===== config.mk =====
export PLATFORM = asap7
export DESIGN_NAME = instr_fetch
export DESIGN_NICKNAME = d
export VERILOG_FILES = /design/src/rtl/instr_fetch.sv
export SDC_FILE = /design/constraint.sdc
export NUM_CORES = 1
export LEC_CHECK = 0
export BUFFER_PORTS_ARGS = -buffer_cell BUFx2_ASAP7_75t_R
export CAP_MARGIN = 20
export CORE_AREA = 1 1 12.6 12.8
export CORNER = BC
export DETAILED_ROUTE_END_ITERATION = 10
export DIE_AREA = 0 0 13.6 13.8
export PLACE_DENSITY = 0.68
export SLEW_MARGIN = 20
export SYNTH_ARGS = -nofsm -noshare
export SYNTH_HDL_FRONTEND = slang
export SYNTH_SLANG_ARGS = --single-unit

===== constraint.sdc =====
# times in ps, capacitances in fF
create_clock -name clk -period 260 [get_ports clk]
set_input_delay 13 -clock clk [delete_from_list [all_inputs] [get_ports clk]]
set_output_delay 13 -clock clk [all_outputs]
set_load 1 [all_outputs]

===== src/rtl/instr_fetch.sv =====
// Instruction fetch unit: two-state REQ/VALID fetch FSM with redirect priority.
// Optional FETCH_ILLEGAL_OP_EN adds an unsupported-opcode flag on the held instruction.
module instr_fetch #(
  parameter logic [31:0] RESET_PC = 32'h0000_0000
) (
  input  logic        clk,
  input  logic        rst,
  output logic        imem_req,
  output logic [31:0] imem_addr,
  input  logic        imem_ack,
  input  logic [31:0] imem_rdata,
  input  logic        redirect,
  input  logic [31:0] redirect_pc,
  output logic        instr_valid,
  input  logic        instr_ready,
  output logic [31:0] instr,
  output logic [6:0]  op,
  output logic [31:0] pc,
  output logic        illegal_op
);

  typedef enum logic {
    S_REQ   = 1'b0,
    S_VALID = 1'b1
  } state_t;

  localparam logic [31:0] RESET_PC_ALIGNED = {RESET_PC[31:2], 2'b00};

  state_t      state_q, state_d;
  logic [31:0] pc_q, pc_d;
  logic [31:0] instr_q, instr_d;
  logic        handshake;

  assign handshake = (state_q == S_VALID) && instr_ready;

  // Redirect wins over everything: drops any ack in flight and any held instruction.
  always_comb begin
    state_d = state_q;
    pc_d    = pc_q;
    instr_d = instr_q;
    if (redirect) begin
      state_d = S_REQ;
      pc_d    = redirect_pc & 32'hFFFF_FFFC;
    end else if (state_q == S_REQ) begin
      if (imem_ack) begin
        state_d = S_VALID;
        instr_d = imem_rdata;
      end
    end else if (handshake) begin
      state_d = S_REQ;
      pc_d    = pc_q + 32'd4;
    end
  end

  always_ff @(posedge clk or posedge rst) begin
    if (rst) begin
      state_q <= S_REQ;
      pc_q    <= RESET_PC_ALIGNED;
      instr_q <= 32'h0000_0000;
    end else begin
      state_q <= state_d;
      pc_q    <= pc_d;
      instr_q <= instr_d;
    end
  end

  // Request is held off while reset is asserted so the first fetch follows release.
  assign imem_req    = (state_q == S_REQ) && !rst;
  assign imem_addr   = pc_q;
  assign pc          = pc_q;
  assign instr_valid = (state_q == S_VALID);
  assign instr       = instr_q;
  assign op          = instr_q[6:0];

`ifdef FETCH_ILLEGAL_OP_EN
  always_comb begin
    illegal_op = 1'b0;
    case (op)
      7'b0110011, 7'b0000011, 7'b0100011, 7'b1100011: illegal_op = 1'b0;
      default:                                        illegal_op = instr_valid;
    endcase
  end
`else
  assign illegal_op = 1'b0;
`endif

endmodule


# Word level (Yosys, flattened, before mapping)
# Index checks and enable logic that the tools add are counted.
# totals
regBits	65
inputBits	69
out_inout_bits	106
wordCells	20
# op_classes
addsub	1
n_mux	7
bitwise_logic	2
n_reduce_logical	7
# op_table
cell	count
32-bit two-way mux	3
32-bit by 3-bit adder with 32-bit output (second input constant)	1
1-bit two-way mux	4
2-bit nonzero test	2
3-bit AND reduction	1
1-bit logical AND	2
1-bit inverter	2
2-bit AND reduction	1
1-bit zero test	1

# Logic depth before layout (Yosys ltp)
# Gate-level depths: netlist of run 1.
# logic_depth
ltp_word	4
ltp_mapped	6
ltp_nobuf	5

# Worst setup path before layout of run 1
# OpenSTA, ideal clock, no wires.
# synth_path
path_kind	register to register
start	reg pc_q[3], in the netlist imem_addr[3]
end	reg pc_q[11], in the netlist imem_addr[11]
t_arrival_ps	197.3
required_time_ps	245.3
path_slack_ps	48.0
path_stages_with_launch	7
path_buffers	1
synth_period_minus_slack_ps	212.0
cell_sequence	DFFASRHQNx1 -> OR5x1 -> OR4x2 -> BUFx6f -> OR3x1 -> XNOR2x2 -> AO21x1
# synth_between
elab_chain_len	4
# synth_lines
element	line_no	text
from (decl)	30	logic [31:0] pc_q, pc_d;
from (signal assigned)	62	pc_q <= pc_d;
32-bit by 3-bit adder with 32-bit output	51	pc_d = pc_q + 32'd4;
32-bit two-way mux	49	end else if (handshake) begin
32-bit two-way mux	44	end else if (state_q == S_REQ) begin
32-bit two-way mux	41	if (redirect) begin
# No other way between the ends. The select of a mux whose other input is x is not followed.
# A chain may end at the register's enable or synchronous reset.

# Worst setup path after layout of run 1
# layout_path
start	reg pc_q[4], in the netlist imem_addr[4]
end	reg pc_q[27], in the netlist imem_addr[27]
# Same word-level chain as after synthesis.

==> results of run 1 <==
==> flip-flops by register name, indices dropped and copies added, names as in the netlist <==
register     cells
imem_addr       30
instr           32
instr_valid      1
==> kinds of logic (layout without fill, tap and decap cells) <==
kind of cell | Yosys count | count (layout) | share of synthesized area
other cells | 2 | 68 | 0.00168
xor+xnor | 21 | 21 | 0.0664
compound gates | 76 | 76 | 0.144
simple gates | 104 | 104 | 0.186
buf+inv | 128 | 382 | 0.144
flops | 63 | 63 | 0.459
==> worst min-delay path, stage by stage <==
cell and delay (ps):
BUFx2_ASAP7_75t_R 10, BUFx2_ASAP7_75t_R 12, AND2x2_ASAP7_75t_R 13, AO21x1_ASAP7_75t_R 12
==> final cells by class <==
cell class              instances  share of cell area
flip-flops and latches         63               0.310
repair buffers                297               0.283
multi-input cells             201               0.267
inverters                      69              0.0393
tie cells                      68              0.0386
well taps                      86              0.0325
clock buffers                  16              0.0295
==> cells in the mapped netlist <==
master / number
INVx1_ASAP7_75t_R: 69
DFFASRHQNx1_ASAP7_75t_R: 63
BUFx2_ASAP7_75t_R: 57
OA21x2_ASAP7_75t_R: 34
NAND2x1_ASAP7_75t_R: 33
AO21x1_ASAP7_75t_R: 31
AND2x2_ASAP7_75t_R: 22
OR3x1_ASAP7_75t_R: 16
XNOR2x2_ASAP7_75t_R: 15
OAI21x1_ASAP7_75t_R: 8
OR5x1_ASAP7_75t_R: 8
AND3x1_ASAP7_75t_R: 7
OR4x1_ASAP7_75t_R: 7
OR4x2_ASAP7_75t_R: 6
XNOR2x1_ASAP7_75t_R: 6
OA211x2_ASAP7_75t_R: 3
OR2x2_ASAP7_75t_R: 3
BUFx6f_ASAP7_75t_R: 2
NOR2x1_ASAP7_75t_R: 1
OR3x4_ASAP7_75t_R: 1
TIEHIx1_ASAP7_75t_R: 1
TIELOx1_ASAP7_75t_R: 1
==> report_power, final <==
| part | internal [W] | switching [W] | leakage (nW) | total [W] |
|---|---|---|---|---|
| Combinational | 0.000200 | 0.000143 | 30.3 | 0.000343 |
| Sequential | 0.000368 | 0.0000412 | 7.54 | 0.000409 |
| Clock | 0.000224 | 0.000130 | 1.95 | 0.000354 |
==> metal layers <==
metal,share of wire,up-vias,global-route usage
M7,0,-,0
M6,0,0,0
M5,0.056,0,0.0347
M4,0.14,81,0.0423
M3,0.48,346,0.168
M2,0.33,2346,0.165
M1,-,1759,-
==> metrics by stage <==
stage	cell area, µm²	power (W)
5_1_grt	77.1	0.00114
6_report	77.1	0.00111
2_1_floorplan	54.9	0.000622
4_1_cts	76.2	0.00111
3_5_place_dp	65.9	0.000719
3_3_place_gp	65.9	0.000717
==> how the worst max path moves through the flow <==
stage | to | slack [ps] | start
after detailed placement | imem_addr[27] | 29 | imem_addr[6]
after floorplan | imem_addr[11] | 48 | imem_addr[3]
after CTS | imem_addr[27] | 27 | imem_addr[6]
final | imem_addr[27] | 24 | imem_addr[4]
after global routing | imem_addr[27] | 20 | imem_addr[4]
after global placement | imem_addr[27] | 31 | imem_addr[6]
==> qor.json, run 1 <==
{
  "reg2reg_depth": {"value": 5},
  "route.m4.wl": {"value": 173, "unit": "µm"},
  "postSynthRegisterBits": {"value": 63},
  "globalRouteTotalUtil": {"value": 0.0833},
  "globalRoute.totalOverflow": {"value": 0},
  "clock_sink_count": {"value": 63},
  "critical-path-top-delay-family": {"value": "simple AND/OR/NAND/NOR gates"},
  "leakage": {"value": 39.8, "unit": "nW"},
  "post_cts_resized": {"value": 0},
  "synthTopCellsByArea": {"value": "DFFASRHQNx1_ASAP7_75t_R (46%), BUFx2_ASAP7_75t_R (8.0%), OA21x2_ASAP7_75t_R (6.7%)"},
  "detailed_place_hpwl": {"value": 890, "unit": "µm"},
  "io_pins": {"value": 175},
  "wl_m3": {"value": 607, "unit": "µm"},
  "die_area": {"value": 188, "unit": "µm²"},
  "rsz_0062_raised_after_global_routing": {"value": "false"},
  "hold_viol_final": {"value": 0},
  "start_util": {"value": 0.388},
  "clock_period_minus_final_worst_setup_slack": {"value": 236, "unit": "ps"},
  "grt_first_pass_wirelength": {"value": 2030, "unit": "µm"},
  "power_per_cell_area": {"value": 14400, "unit": "nW/µm²"},
  "dp_cells": {"value": 662},
  "period_share": {"value": 0.909},
  "syn-cell-area": {"value": 52.0, "unit": "µm²"},
  "clock.fmax": {"value": 4230, "unit": "MHz"},
  "final-max-slew-violation-count": {"value": 0},
  "crit_slowest_cell": {"value": "DFFASRHQNx1_ASAP7_75t_R"},
  "num_vias": {"value": 4532},
  "cts-hold-fix-buffers": {"value": 110},
  "final_net_count": {"value": 778},
  "worst_hold_check_path_type": {"value": "in -> reg"},
  "multi_input_area": {"value": 20.6, "unit": "µm²"},
  "fin_worst_hold_slack": {"value": 1.29, "unit": "ps"},
  "clk_transition_reported_paths": {"value": 16, "unit": "ps"},
  "postSynthAreaPerCell": {"value": 0.132, "unit": "µm²"},
  "critical-path-max-stage-delay": {"value": 51, "unit": "ps"},
  "worst_case_register_to_register_setup_slack": {"value": 24, "unit": "ps"},
  "tns": {"value": 0, "unit": "ps"},
  "final_instance_count_without_filler_cells": {"value": 800},
  "worstSetupPathDepth": {"value": 5},
  "detail_route.iter0.violations": {"value": 37},
  "synth_largest_type_area_fraction": {"value": 0.459},
  "cts-root-to-sink-buffers": {"value": 2},
  "worst_ir_drop_vdd": {"value": 4550, "unit": "µV"},
  "sequential_cell_area": {"value": 23.9, "unit": "µm²"},
  "floorplan.die.height": {"value": 13.8, "unit": "µm"},
  "critical_path.cell_chain": {"value": "OR5x1 -> OR3x1 -> OR5x1 -> XNOR2x2 -> AO21x1"},
  "post-cts-setup-buffers": {"value": 0},
  "worst_ep_required_time": {"value": 292, "unit": "ps"},
  "layout.cells.most_common": {"value": "BUFx2_ASAP7_75t_R"},
  "cp.arrival": {"value": 268, "unit": "ps"},
  "detail_route.wl_per_cell": {"value": 1.59, "unit": "µm"},
  "m2Wirelength": {"value": 422, "unit": "µm"},
  "finalSetupViolations": {"value": 0},
  "start_kind": {"value": "register"},
  "seq_area_frac_synth": {"value": 0.459},
  "cts_tree": {"value": "built"},
  "gp_congestion": {"value": 0.544},
  "row_count": {"value": 43},
  "hold-path-cell-count": {"value": 4},
  "tritoncts.num_buffers": {"value": 9},
  "post_drt_via_cell_ratio": {"value": 5.67},
  "place.port_buffers": {"value": 167},
  "place_ws": {"value": 29.0, "unit": "ps"},
  "worst_skew_pair.late_latency": {"value": 46, "unit": "ps"},
  "postLayoutSetupSlackWorst": {"value": 23.7, "unit": "ps"},
  "routed_wl": {"value": 1280, "unit": "µm"},
  "outcome": {"value": "complete, no violations"},
  "drt_antenna_net_count": {"value": 0},
  "tightest_slew": {"value": 94.7, "unit": "ps"},
  "hp-start": {"value": "redirect_pc[5]"},
  "syn-instance-count": {"value": 394},
  "most-common-layout-cells": {"value": "BUFx2_ASAP7_75t_R (290), INVx1_ASAP7_75t_R (68), DFFASRHQNx1_ASAP7_75t_R (63), TIEHIx1_ASAP7_75t_R (63), OA21x2_ASAP7_75t_R (34)"},
  "die_width": {"value": 13.6, "unit": "µm"},
  "grt_max_degree": {"value": 40},
  "timing.max_slew.rel_slack": {"value": 0.704},
  "ctsHtreeMaxLevel": {"value": 3},
  "layout-drive-gt1-share": {"value": 0.559},
  "insertedDiodeCount": {"value": 0},
  "drtPass1Iterations": {"value": 4},
  "synthToLayoutAreaGrowth": {"value": 48.2, "unit": "%"},
  "crit_path_frequent_cell": {"value": "OR5x1_ASAP7_75t_R"},
  "drc_errors": {"value": 0},
  "layout.core_utilization": {"value": 0.575},
  "critPathCaptureType": {"value": "register"},
  "core-area": {"value": 134, "unit": "µm²"},
  "critical_path_peak_fanout": {"value": 11},
  "synth_cell_type_count": {"value": 22},
  "count_of_buffering_cells_on_the_critical_path_with_inverters_included": {"value": 0},
  "cell_taking_the_most_area_after_synthesis": {"value": "DFFASRHQNx1_ASAP7_75t_R"},
  "grt_pass1_vias": {"value": 4534},
  "worstReg2RegStart": {"value": "imem_addr[4]"},
  "synthesis.yosys.warnings": {"value": 1},
  "hold_end": {"value": "imem_addr[5]"},
  "fin_skew": {"value": 2.80, "unit": "ps"},
  "fillers": {"value": 708},
  "worst-setup-path-type": {"value": "reg -> reg"},
  "clk_root_buffer_cell": {"value": "BUFx4_ASAP7_75t_R"},
  "rr_endpoint": {"value": "imem_addr[27]"},
  "max-cap-violations": {"value": 0}
}
(Power assumes the default switching activity.)
==> inputs of run 2 (changes only) <==
--- a/config.mk
+++ b/config.mk
@@ -9,9 +9,11 @@
 export CAP_MARGIN = 20
 export CORE_AREA = 1 1 12.6 12.8
 export CORNER = BC
+export CTS_CLUSTER_DIAMETER = 10
 export DETAILED_ROUTE_END_ITERATION = 10
 export DIE_AREA = 0 0 13.6 13.8
 export PLACE_DENSITY = 0.68
+export RECOVER_POWER = 25
 export SLEW_MARGIN = 20
 export SYNTH_ARGS = -nofsm -noshare
 export SYNTH_HDL_FRONTEND = slang
==> run 2 against run 1 <==
Final area is essentially flat. Via count unchanged. Wire length is the same. Non-clock buffer count unchanged. Clock skew unchanged. Sequential power barely moved. Power about the same. Hold slack unchanged. Largest cell class unchanged. Largest power group unchanged.
==> qor.json, run 2 (same netlist as run 1, synthesis figures left out) <==
{
  "outcome": {"value": "complete, no violations"},
  "detail_route.wl_per_cell": {"value": 1.59, "unit": "µm"},
  "final-max-slew-violation-count": {"value": 0},
  "synthToLayoutAreaGrowth": {"value": 48.2, "unit": "%"},
  "worst_skew_pair.late_latency": {"value": 46, "unit": "ps"},
  "critical-path-top-delay-family": {"value": "simple AND/OR/NAND/NOR gates"},
  "post_drt_via_cell_ratio": {"value": 5.67},
  "rsz_0062_raised_after_global_routing": {"value": "false"},
  "layout-drive-gt1-share": {"value": 0.557},
  "worst_case_register_to_register_setup_slack": {"value": 24, "unit": "ps"},
  "tritoncts.num_buffers": {"value": 9},
  "reg2reg_depth": {"value": 5},
  "hold-path-cell-count": {"value": 4},
  "hold_viol_final": {"value": 0},
  "count_of_buffering_cells_on_the_critical_path_with_inverters_included": {"value": 0},
  "ctsHtreeMaxLevel": {"value": 3},
  "final_net_count": {"value": 778},
  "clock_period_minus_final_worst_setup_slack": {"value": 236, "unit": "ps"},
  "crit_slowest_cell": {"value": "DFFASRHQNx1_ASAP7_75t_R"},
  "start_kind": {"value": "register"},
  "die_area": {"value": 188, "unit": "µm²"},
  "globalRouteTotalUtil": {"value": 0.0833},
  "crit_path_frequent_cell": {"value": "OR5x1_ASAP7_75t_R"},
  "drc_errors": {"value": 0},
  "tns": {"value": 0, "unit": "ps"},
  "final_instance_count_without_filler_cells": {"value": 800},
  "num_vias": {"value": 4532},
  "critPathCaptureType": {"value": "register"},
  "finalSetupViolations": {"value": 0},
  "globalRoute.totalOverflow": {"value": 0},
  "gp_congestion": {"value": 0.544},
  "clk_transition_reported_paths": {"value": 16, "unit": "ps"},
  "rr_endpoint": {"value": "imem_addr[27]"},
  "floorplan.die.height": {"value": 13.8, "unit": "µm"},
  "detailed_place_hpwl": {"value": 890, "unit": "µm"},
  "route.m4.wl": {"value": 173, "unit": "µm"},
  "largest_register_ff_count": {"value": 32},
  "worst-setup-path-type": {"value": "reg -> reg"},
  "hold_end": {"value": "imem_addr[5]"},
  "start_util": {"value": 0.388},
  "most-common-layout-cells": {"value": "BUFx2_ASAP7_75t_R (291), INVx1_ASAP7_75t_R (69), DFFASRHQNx1_ASAP7_75t_R (63), TIEHIx1_ASAP7_75t_R (63), OA21x2_ASAP7_75t_R (34)"},
  "io_pins": {"value": 175},
  "layout.cells.most_common": {"value": "BUFx2_ASAP7_75t_R"},
  "timing.max_slew.rel_slack": {"value": 0.497},
  "clk_root_buffer_cell": {"value": "BUFx4_ASAP7_75t_R"},
  "critical_path_peak_fanout": {"value": 11},
  "worst_hold_check_path_type": {"value": "in -> reg"},
  "detail_route.iter0.violations": {"value": 37},
  "drt_antenna_net_count": {"value": 0},
  "period_share": {"value": 0.909},
  "critical-path-max-stage-delay": {"value": 51, "unit": "ps"},
  "place_ws": {"value": 29.0, "unit": "ps"},
  "core-area": {"value": 134, "unit": "µm²"},
  "postLayoutSetupSlackWorst": {"value": 23.7, "unit": "ps"},
  "power_per_cell_area": {"value": 14400, "unit": "nW/µm²"},
  "place.port_buffers": {"value": 167},
  "cts-root-to-sink-buffers": {"value": 2},
  "clock.fmax": {"value": 4230, "unit": "MHz"},
  "post-cts-setup-buffers": {"value": 0},
  "max-cap-violations": {"value": 0},
  "clock_sink_count": {"value": 63},
  "cp.arrival": {"value": 268, "unit": "ps"},
  "fin_skew": {"value": 2.80, "unit": "ps"},
  "tightest_slew": {"value": 161, "unit": "ps"},
  "layout.core_utilization": {"value": 0.574},
  "insertedDiodeCount": {"value": 0},
  "cts_tree": {"value": "built"},
  "leakage": {"value": 39.7, "unit": "nW"},
  "critical_path.cell_chain": {"value": "OR5x1 -> OR3x1 -> OR5x1 -> XNOR2x2 -> AO21x1"},
  "worst_ep_required_time": {"value": 292, "unit": "ps"},
  "grt_max_degree": {"value": 40},
  "routed_wl": {"value": 1280, "unit": "µm"},
  "drtPass1Iterations": {"value": 4},
  "hp-start": {"value": "redirect_pc[5]"},
  "grt_first_pass_wirelength": {"value": 2030, "unit": "µm"},
  "grt_pass1_vias": {"value": 4534},
  "fillers": {"value": 708},
  "dp_cells": {"value": 662},
  "worst_ir_drop_vdd": {"value": 4550, "unit": "µV"},
  "worstReg2RegStart": {"value": "imem_addr[4]"},
  "die_width": {"value": 13.6, "unit": "µm"},
  "wl_m3": {"value": 607, "unit": "µm"},
  "row_count": {"value": 43},
  "m2Wirelength": {"value": 422, "unit": "µm"}
}
[run 2: cell count changes in the layout (fill, tap and decap cells not counted)]
cell | previous run | this run
BUFx2_ASAP7_75t_R | 290 | 291
BUFx3_ASAP7_75t_R | 7 | 6
INVx1_ASAP7_75t_R | 68 | 69
INVx2_ASAP7_75t_R | 1 | 0
[run 2: worst max path at each step]
stage / start / end / slack, ps / depth (start not counted)
final: imem_addr[4] / imem_addr[27] / 24 / 5
after global routing: imem_addr[4] / imem_addr[27] / 20 / 5
after CTS: imem_addr[6] / imem_addr[27] / 27 / 5
after detailed placement: imem_addr[6] / imem_addr[27] / 29 / 5
after global placement: imem_addr[6] / imem_addr[27] / 31 / 5
after floorplan: imem_addr[3] / imem_addr[11] / 48 / 6
[run 2: per-layer routing]
layer / up-vias / share of wire / GRT usage
M1: 1759 / - / -
M2: 2346 / 0.33 / 0.165
M3: 346 / 0.48 / 0.168
M4: 81 / 0.14 / 0.0423
M5: 0 / 0.056 / 0.0347
M6: 0 / 0 / 0
M7: - / 0 / 0
[run 2: timing repair]
action                    in CTS  in global routing
hold endpoints to repair      87                 12
hold buffers                 110                 12
gates resized for setup        0                  0
[run 2: area by class of cell]
class	instances	area, µm²	share of cell area
Sequential cell	63	23.9	0.310
Clock buffer	16	2.27	0.0295
Inverter	69	3.02	0.0392
Tap cell	86	2.51	0.0325
Tie cell	68	2.97	0.0386
Multi-Input combinational cell	201	20.6	0.267
Timing Repair Buffer	297	21.8	0.283
[run 2: worst reg2reg max path, stage delays in order, from the launching register on]
cell	delay, ps
DFFASRHQNx1_ASAP7_75t_R	51
OR5x1_ASAP7_75t_R	46
OR3x1_ASAP7_75t_R	48
OR5x1_ASAP7_75t_R	43
XNOR2x2_ASAP7_75t_R	22
AO21x1_ASAP7_75t_R	13
[run 2: through the flow]
step | total power [W] | cell area, µm² | hold slack (ps)
after floorplan | 0.000622 | 54.9 | 15.3
after detailed placement | 0.000719 | 65.9 | 27.1
final | 0.00111 | 77.1 | 1.29
after global placement | 0.000717 | 65.9 | 27.0
after global routing | 0.00114 | 77.1 | 0.0514
after CTS | 0.00111 | 76.2 | 0.00697
[run 2: power breakdown]
| group | internal [W] | leakage [nW] | switching (W) |
|---|---|---|---|
| clock | 0.000224 | 1.95 | 0.000130 |
| combinational | 0.000200 | 30.2 | 0.000143 |
| sequential | 0.000368 | 7.54 | 0.0000412 |
==> inputs of run 3 (changes only) <==
--- a/config.mk
+++ b/config.mk
@@ -12,7 +12,7 @@
 export CTS_CLUSTER_DIAMETER = 10
 export DETAILED_ROUTE_END_ITERATION = 10
 export DIE_AREA = 0 0 13.6 13.8
-export PLACE_DENSITY = 0.68
+export PLACE_DENSITY = 0.7
 export RECOVER_POWER = 25
 export SLEW_MARGIN = 20
 export SYNTH_ARGS = -nofsm -noshare
==> constraint.sdc (replaced) <==
# times in ps, capacitances in fF
create_clock -name clk -period 200 [get_ports clk]
set_input_delay 10 -clock clk [delete_from_list [all_inputs] [get_ports clk]]
set_output_delay 10 -clock clk [all_outputs]
set_load 1 [all_outputs]
==> run 3 against run 2 <==
The run now ends with negative setup slack unresolved. Clock skew shrank 0.29 ps. Non-clock buffer count grew 47. Flip-flop and latch count is the same. Sequential share of layout area shrank 1.3 points. Hold slack is essentially flat. Wire length grew 4.5%. Critical endpoint unchanged. Largest cell class is now non-clock buffers. Highest routed layer unchanged.
==> qor.json, run 3 (same netlist as run 1, synthesis figures left out) <==
{
  "core-area": {"value": 134, "unit": "µm²"},
  "final_net_count": {"value": 825},
  "layout-drive-gt1-share": {"value": 0.585},
  "place_ws": {"value": -8.59, "unit": "ps"},
  "floorplan.die.height": {"value": 13.8, "unit": "µm"},
  "detailed_place_hpwl": {"value": 935, "unit": "µm"},
  "worst-setup-path-type": {"value": "reg -> reg"},
  "clk_root_buffer_cell": {"value": "BUFx4_ASAP7_75t_R"},
  "row_count": {"value": 43},
  "postLayoutSetupSlackWorst": {"value": -4.11, "unit": "ps"},
  "crit_slowest_cell": {"value": "OR5x1_ASAP7_75t_R"},
  "die_width": {"value": 13.6, "unit": "µm"},
  "detail_route.wl_per_cell": {"value": 1.58, "unit": "µm"},
  "tightest_slew": {"value": 217, "unit": "ps"},
  "leakage": {"value": 42.8, "unit": "nW"},
  "gp_congestion": {"value": 0.544},
  "count_of_buffering_cells_on_the_critical_path_with_inverters_included": {"value": 0},
  "num_vias": {"value": 4740},
  "violations": {"value": "negative setup slack"},
  "clk_transition_reported_paths": {"value": 14, "unit": "ps"},
  "layout.core_utilization": {"value": 0.599},
  "cp.arrival": {"value": 236, "unit": "ps"},
  "tritoncts.num_buffers": {"value": 9},
  "die_area": {"value": 188, "unit": "µm²"},
  "power_per_cell_area": {"value": 17000, "unit": "nW/µm²"},
  "fin_skew": {"value": 2.50, "unit": "ps"},
  "finalSetupViolations": {"value": 12},
  "critical-path-top-delay-family": {"value": "simple AND/OR/NAND/NOR gates"},
  "final-max-slew-violation-count": {"value": 0},
  "worstSetupPathDepth": {"value": 5},
  "start_util": {"value": 0.388},
  "layout.cells.most_common": {"value": "BUFx2_ASAP7_75t_R"},
  "reg2reg_depth": {"value": 5},
  "rsz_0062_raised_after_global_routing": {"value": "true"},
  "most-common-layout-cells": {"value": "BUFx2_ASAP7_75t_R (311), INVx1_ASAP7_75t_R (69), DFFASRHQNx1_ASAP7_75t_R (63), TIEHIx1_ASAP7_75t_R (63), OA21x2_ASAP7_75t_R (34)"},
  "drt_antenna_net_count": {"value": 0},
  "grt_first_pass_wirelength": {"value": 2100, "unit": "µm"},
  "post_drt_via_cell_ratio": {"value": 5.61},
  "routed_wl": {"value": 1330, "unit": "µm"},
  "clock_sink_count": {"value": 63},
  "critical-path-max-stage-delay": {"value": 44, "unit": "ps"},
  "crit_path_frequent_cell": {"value": "OR5x1_ASAP7_75t_R"},
  "grt_pass1_vias": {"value": 4719},
  "detail_route.iter0.violations": {"value": 22},
  "period_share": {"value": 1.02},
  "start_kind": {"value": "register"},
  "max-cap-violations": {"value": 0},
  "drc_errors": {"value": 0},
  "clock_period_minus_final_worst_setup_slack": {"value": 204, "unit": "ps"},
  "grt_max_degree": {"value": 64},
  "timing.max_slew.rel_slack": {"value": 0.322},
  "worst_ir_drop_vdd": {"value": 5790, "unit": "µV"},
  "worst_ep_required_time": {"value": 232, "unit": "ps"},
  "drtPass1Iterations": {"value": 3},
  "critical_path.cell_chain": {"value": "OR5x1 -> OR3x2 -> OR5x1 -> XNOR2x2 -> AO21x1"},
  "globalRouteTotalUtil": {"value": 0.0858},
  "globalRoute.totalOverflow": {"value": 0},
  "critPathCaptureType": {"value": "register"},
  "fin_worst_hold_slack": {"value": 1.25, "unit": "ps"},
  "insertedDiodeCount": {"value": 0},
  "synthToLayoutAreaGrowth": {"value": 54.5, "unit": "%"},
  "clock.fmax": {"value": 4900, "unit": "MHz"},
  "io_pins": {"value": 175},
  "hold-path-cell-count": {"value": 4},
  "cts-root-to-sink-buffers": {"value": 2},
  "final_instance_count_without_filler_cells": {"value": 845},
  "dp_cells": {"value": 686},
  "largest_register_ff_count": {"value": 32},
  "worst_hold_check_path_type": {"value": "in -> reg"},
  "hold_viol_final": {"value": 0},
  "cts_tree": {"value": "built"},
  "worst_skew_pair.late_latency": {"value": 45, "unit": "ps"},
  "place.port_buffers": {"value": 167},
  "ctsHtreeMaxLevel": {"value": 3},
  "outcome": {"value": "finished, violations left"},
  "critical_path_peak_fanout": {"value": 8}
}
## run 3: power by group
part | leakage, nW | internal (W) | switching [W] | total (W)
Combinational | 33.9 | 0.000283 | 0.000203 | 0.000486
Clock | 1.30 | 0.000198 | 0.000154 | 0.000352
Sequential | 7.54 | 0.000480 | 0.0000449 | 0.000525
Total | 42.8 | 0.000961 | 0.000402 | 0.00136
## run 3: routing by layer
layer	vias to the layer above	GRT usage	routed length [µm]
M3	323	0.175	657
M6	0	0	0
M4	87	0.0418	168
M1	1852	-	-
M7	-	0	0
M2	2478	0.173	443
M5	0	0.0314	64
## run 3: worst paths after layout
path                                      end           start  slack [ps]
worst max-delay path            imem_addr[27]    imem_addr[5]          -4
worst min-delay path             imem_addr[6]  redirect_pc[6]           1
worst max register to register  imem_addr[27]    imem_addr[5]          -4
worst min register to register       instr[5]        instr[5]          49
max in group asynchronous       imem_addr[28]             rst         130
min in group asynchronous           instr[14]             rst          22
## run 3: final cells by class
type / instances / area, µm²
fillers: 702 / 53.8
tie cells: 68 / 2.97
clock buffers: 14 / 1.65
well taps: 86 / 2.51
inverters: 69 / 3.02
flip-flops and latches: 63 / 23.9
multi-input cells: 201 / 20.6
repair buffers: 344 / 25.7
## run 3: timing repair
| item | 4_1_cts | 5_1_grt |
|---|---|---|
| pin swaps | 10 | 7 |
| resized for setup | 1 | 0 |
| setup buffers | 3 | 1 |
| hold buffers | 130 | 11 |
| setup endpoints to repair | 17 | 21 |
| hold endpoints to repair | 63 | 11 |
## run 3: through the flow
step / TNS [ps] / power (W) / cell area [µm²]
after global placement: -20.1 / 0.000953 / 68.1
final: -25.5 / 0.00136 / 80.3
after detailed placement: -35.0 / 0.000957 / 68.1
after floorplan: -93.3 / 0.000808 / 54.9
after global routing: -96.1 / 0.00141 / 80.3
after CTS: -22.2 / 0.00136 / 79.5
## run 3: worst register-to-register path, delay by kind of cell (launching register included)
family | cells | stage delay, ps
simple gates | 3 | 114
flops | 1 | 43
xor+xnor | 1 | 22
compound gates | 1 | 13
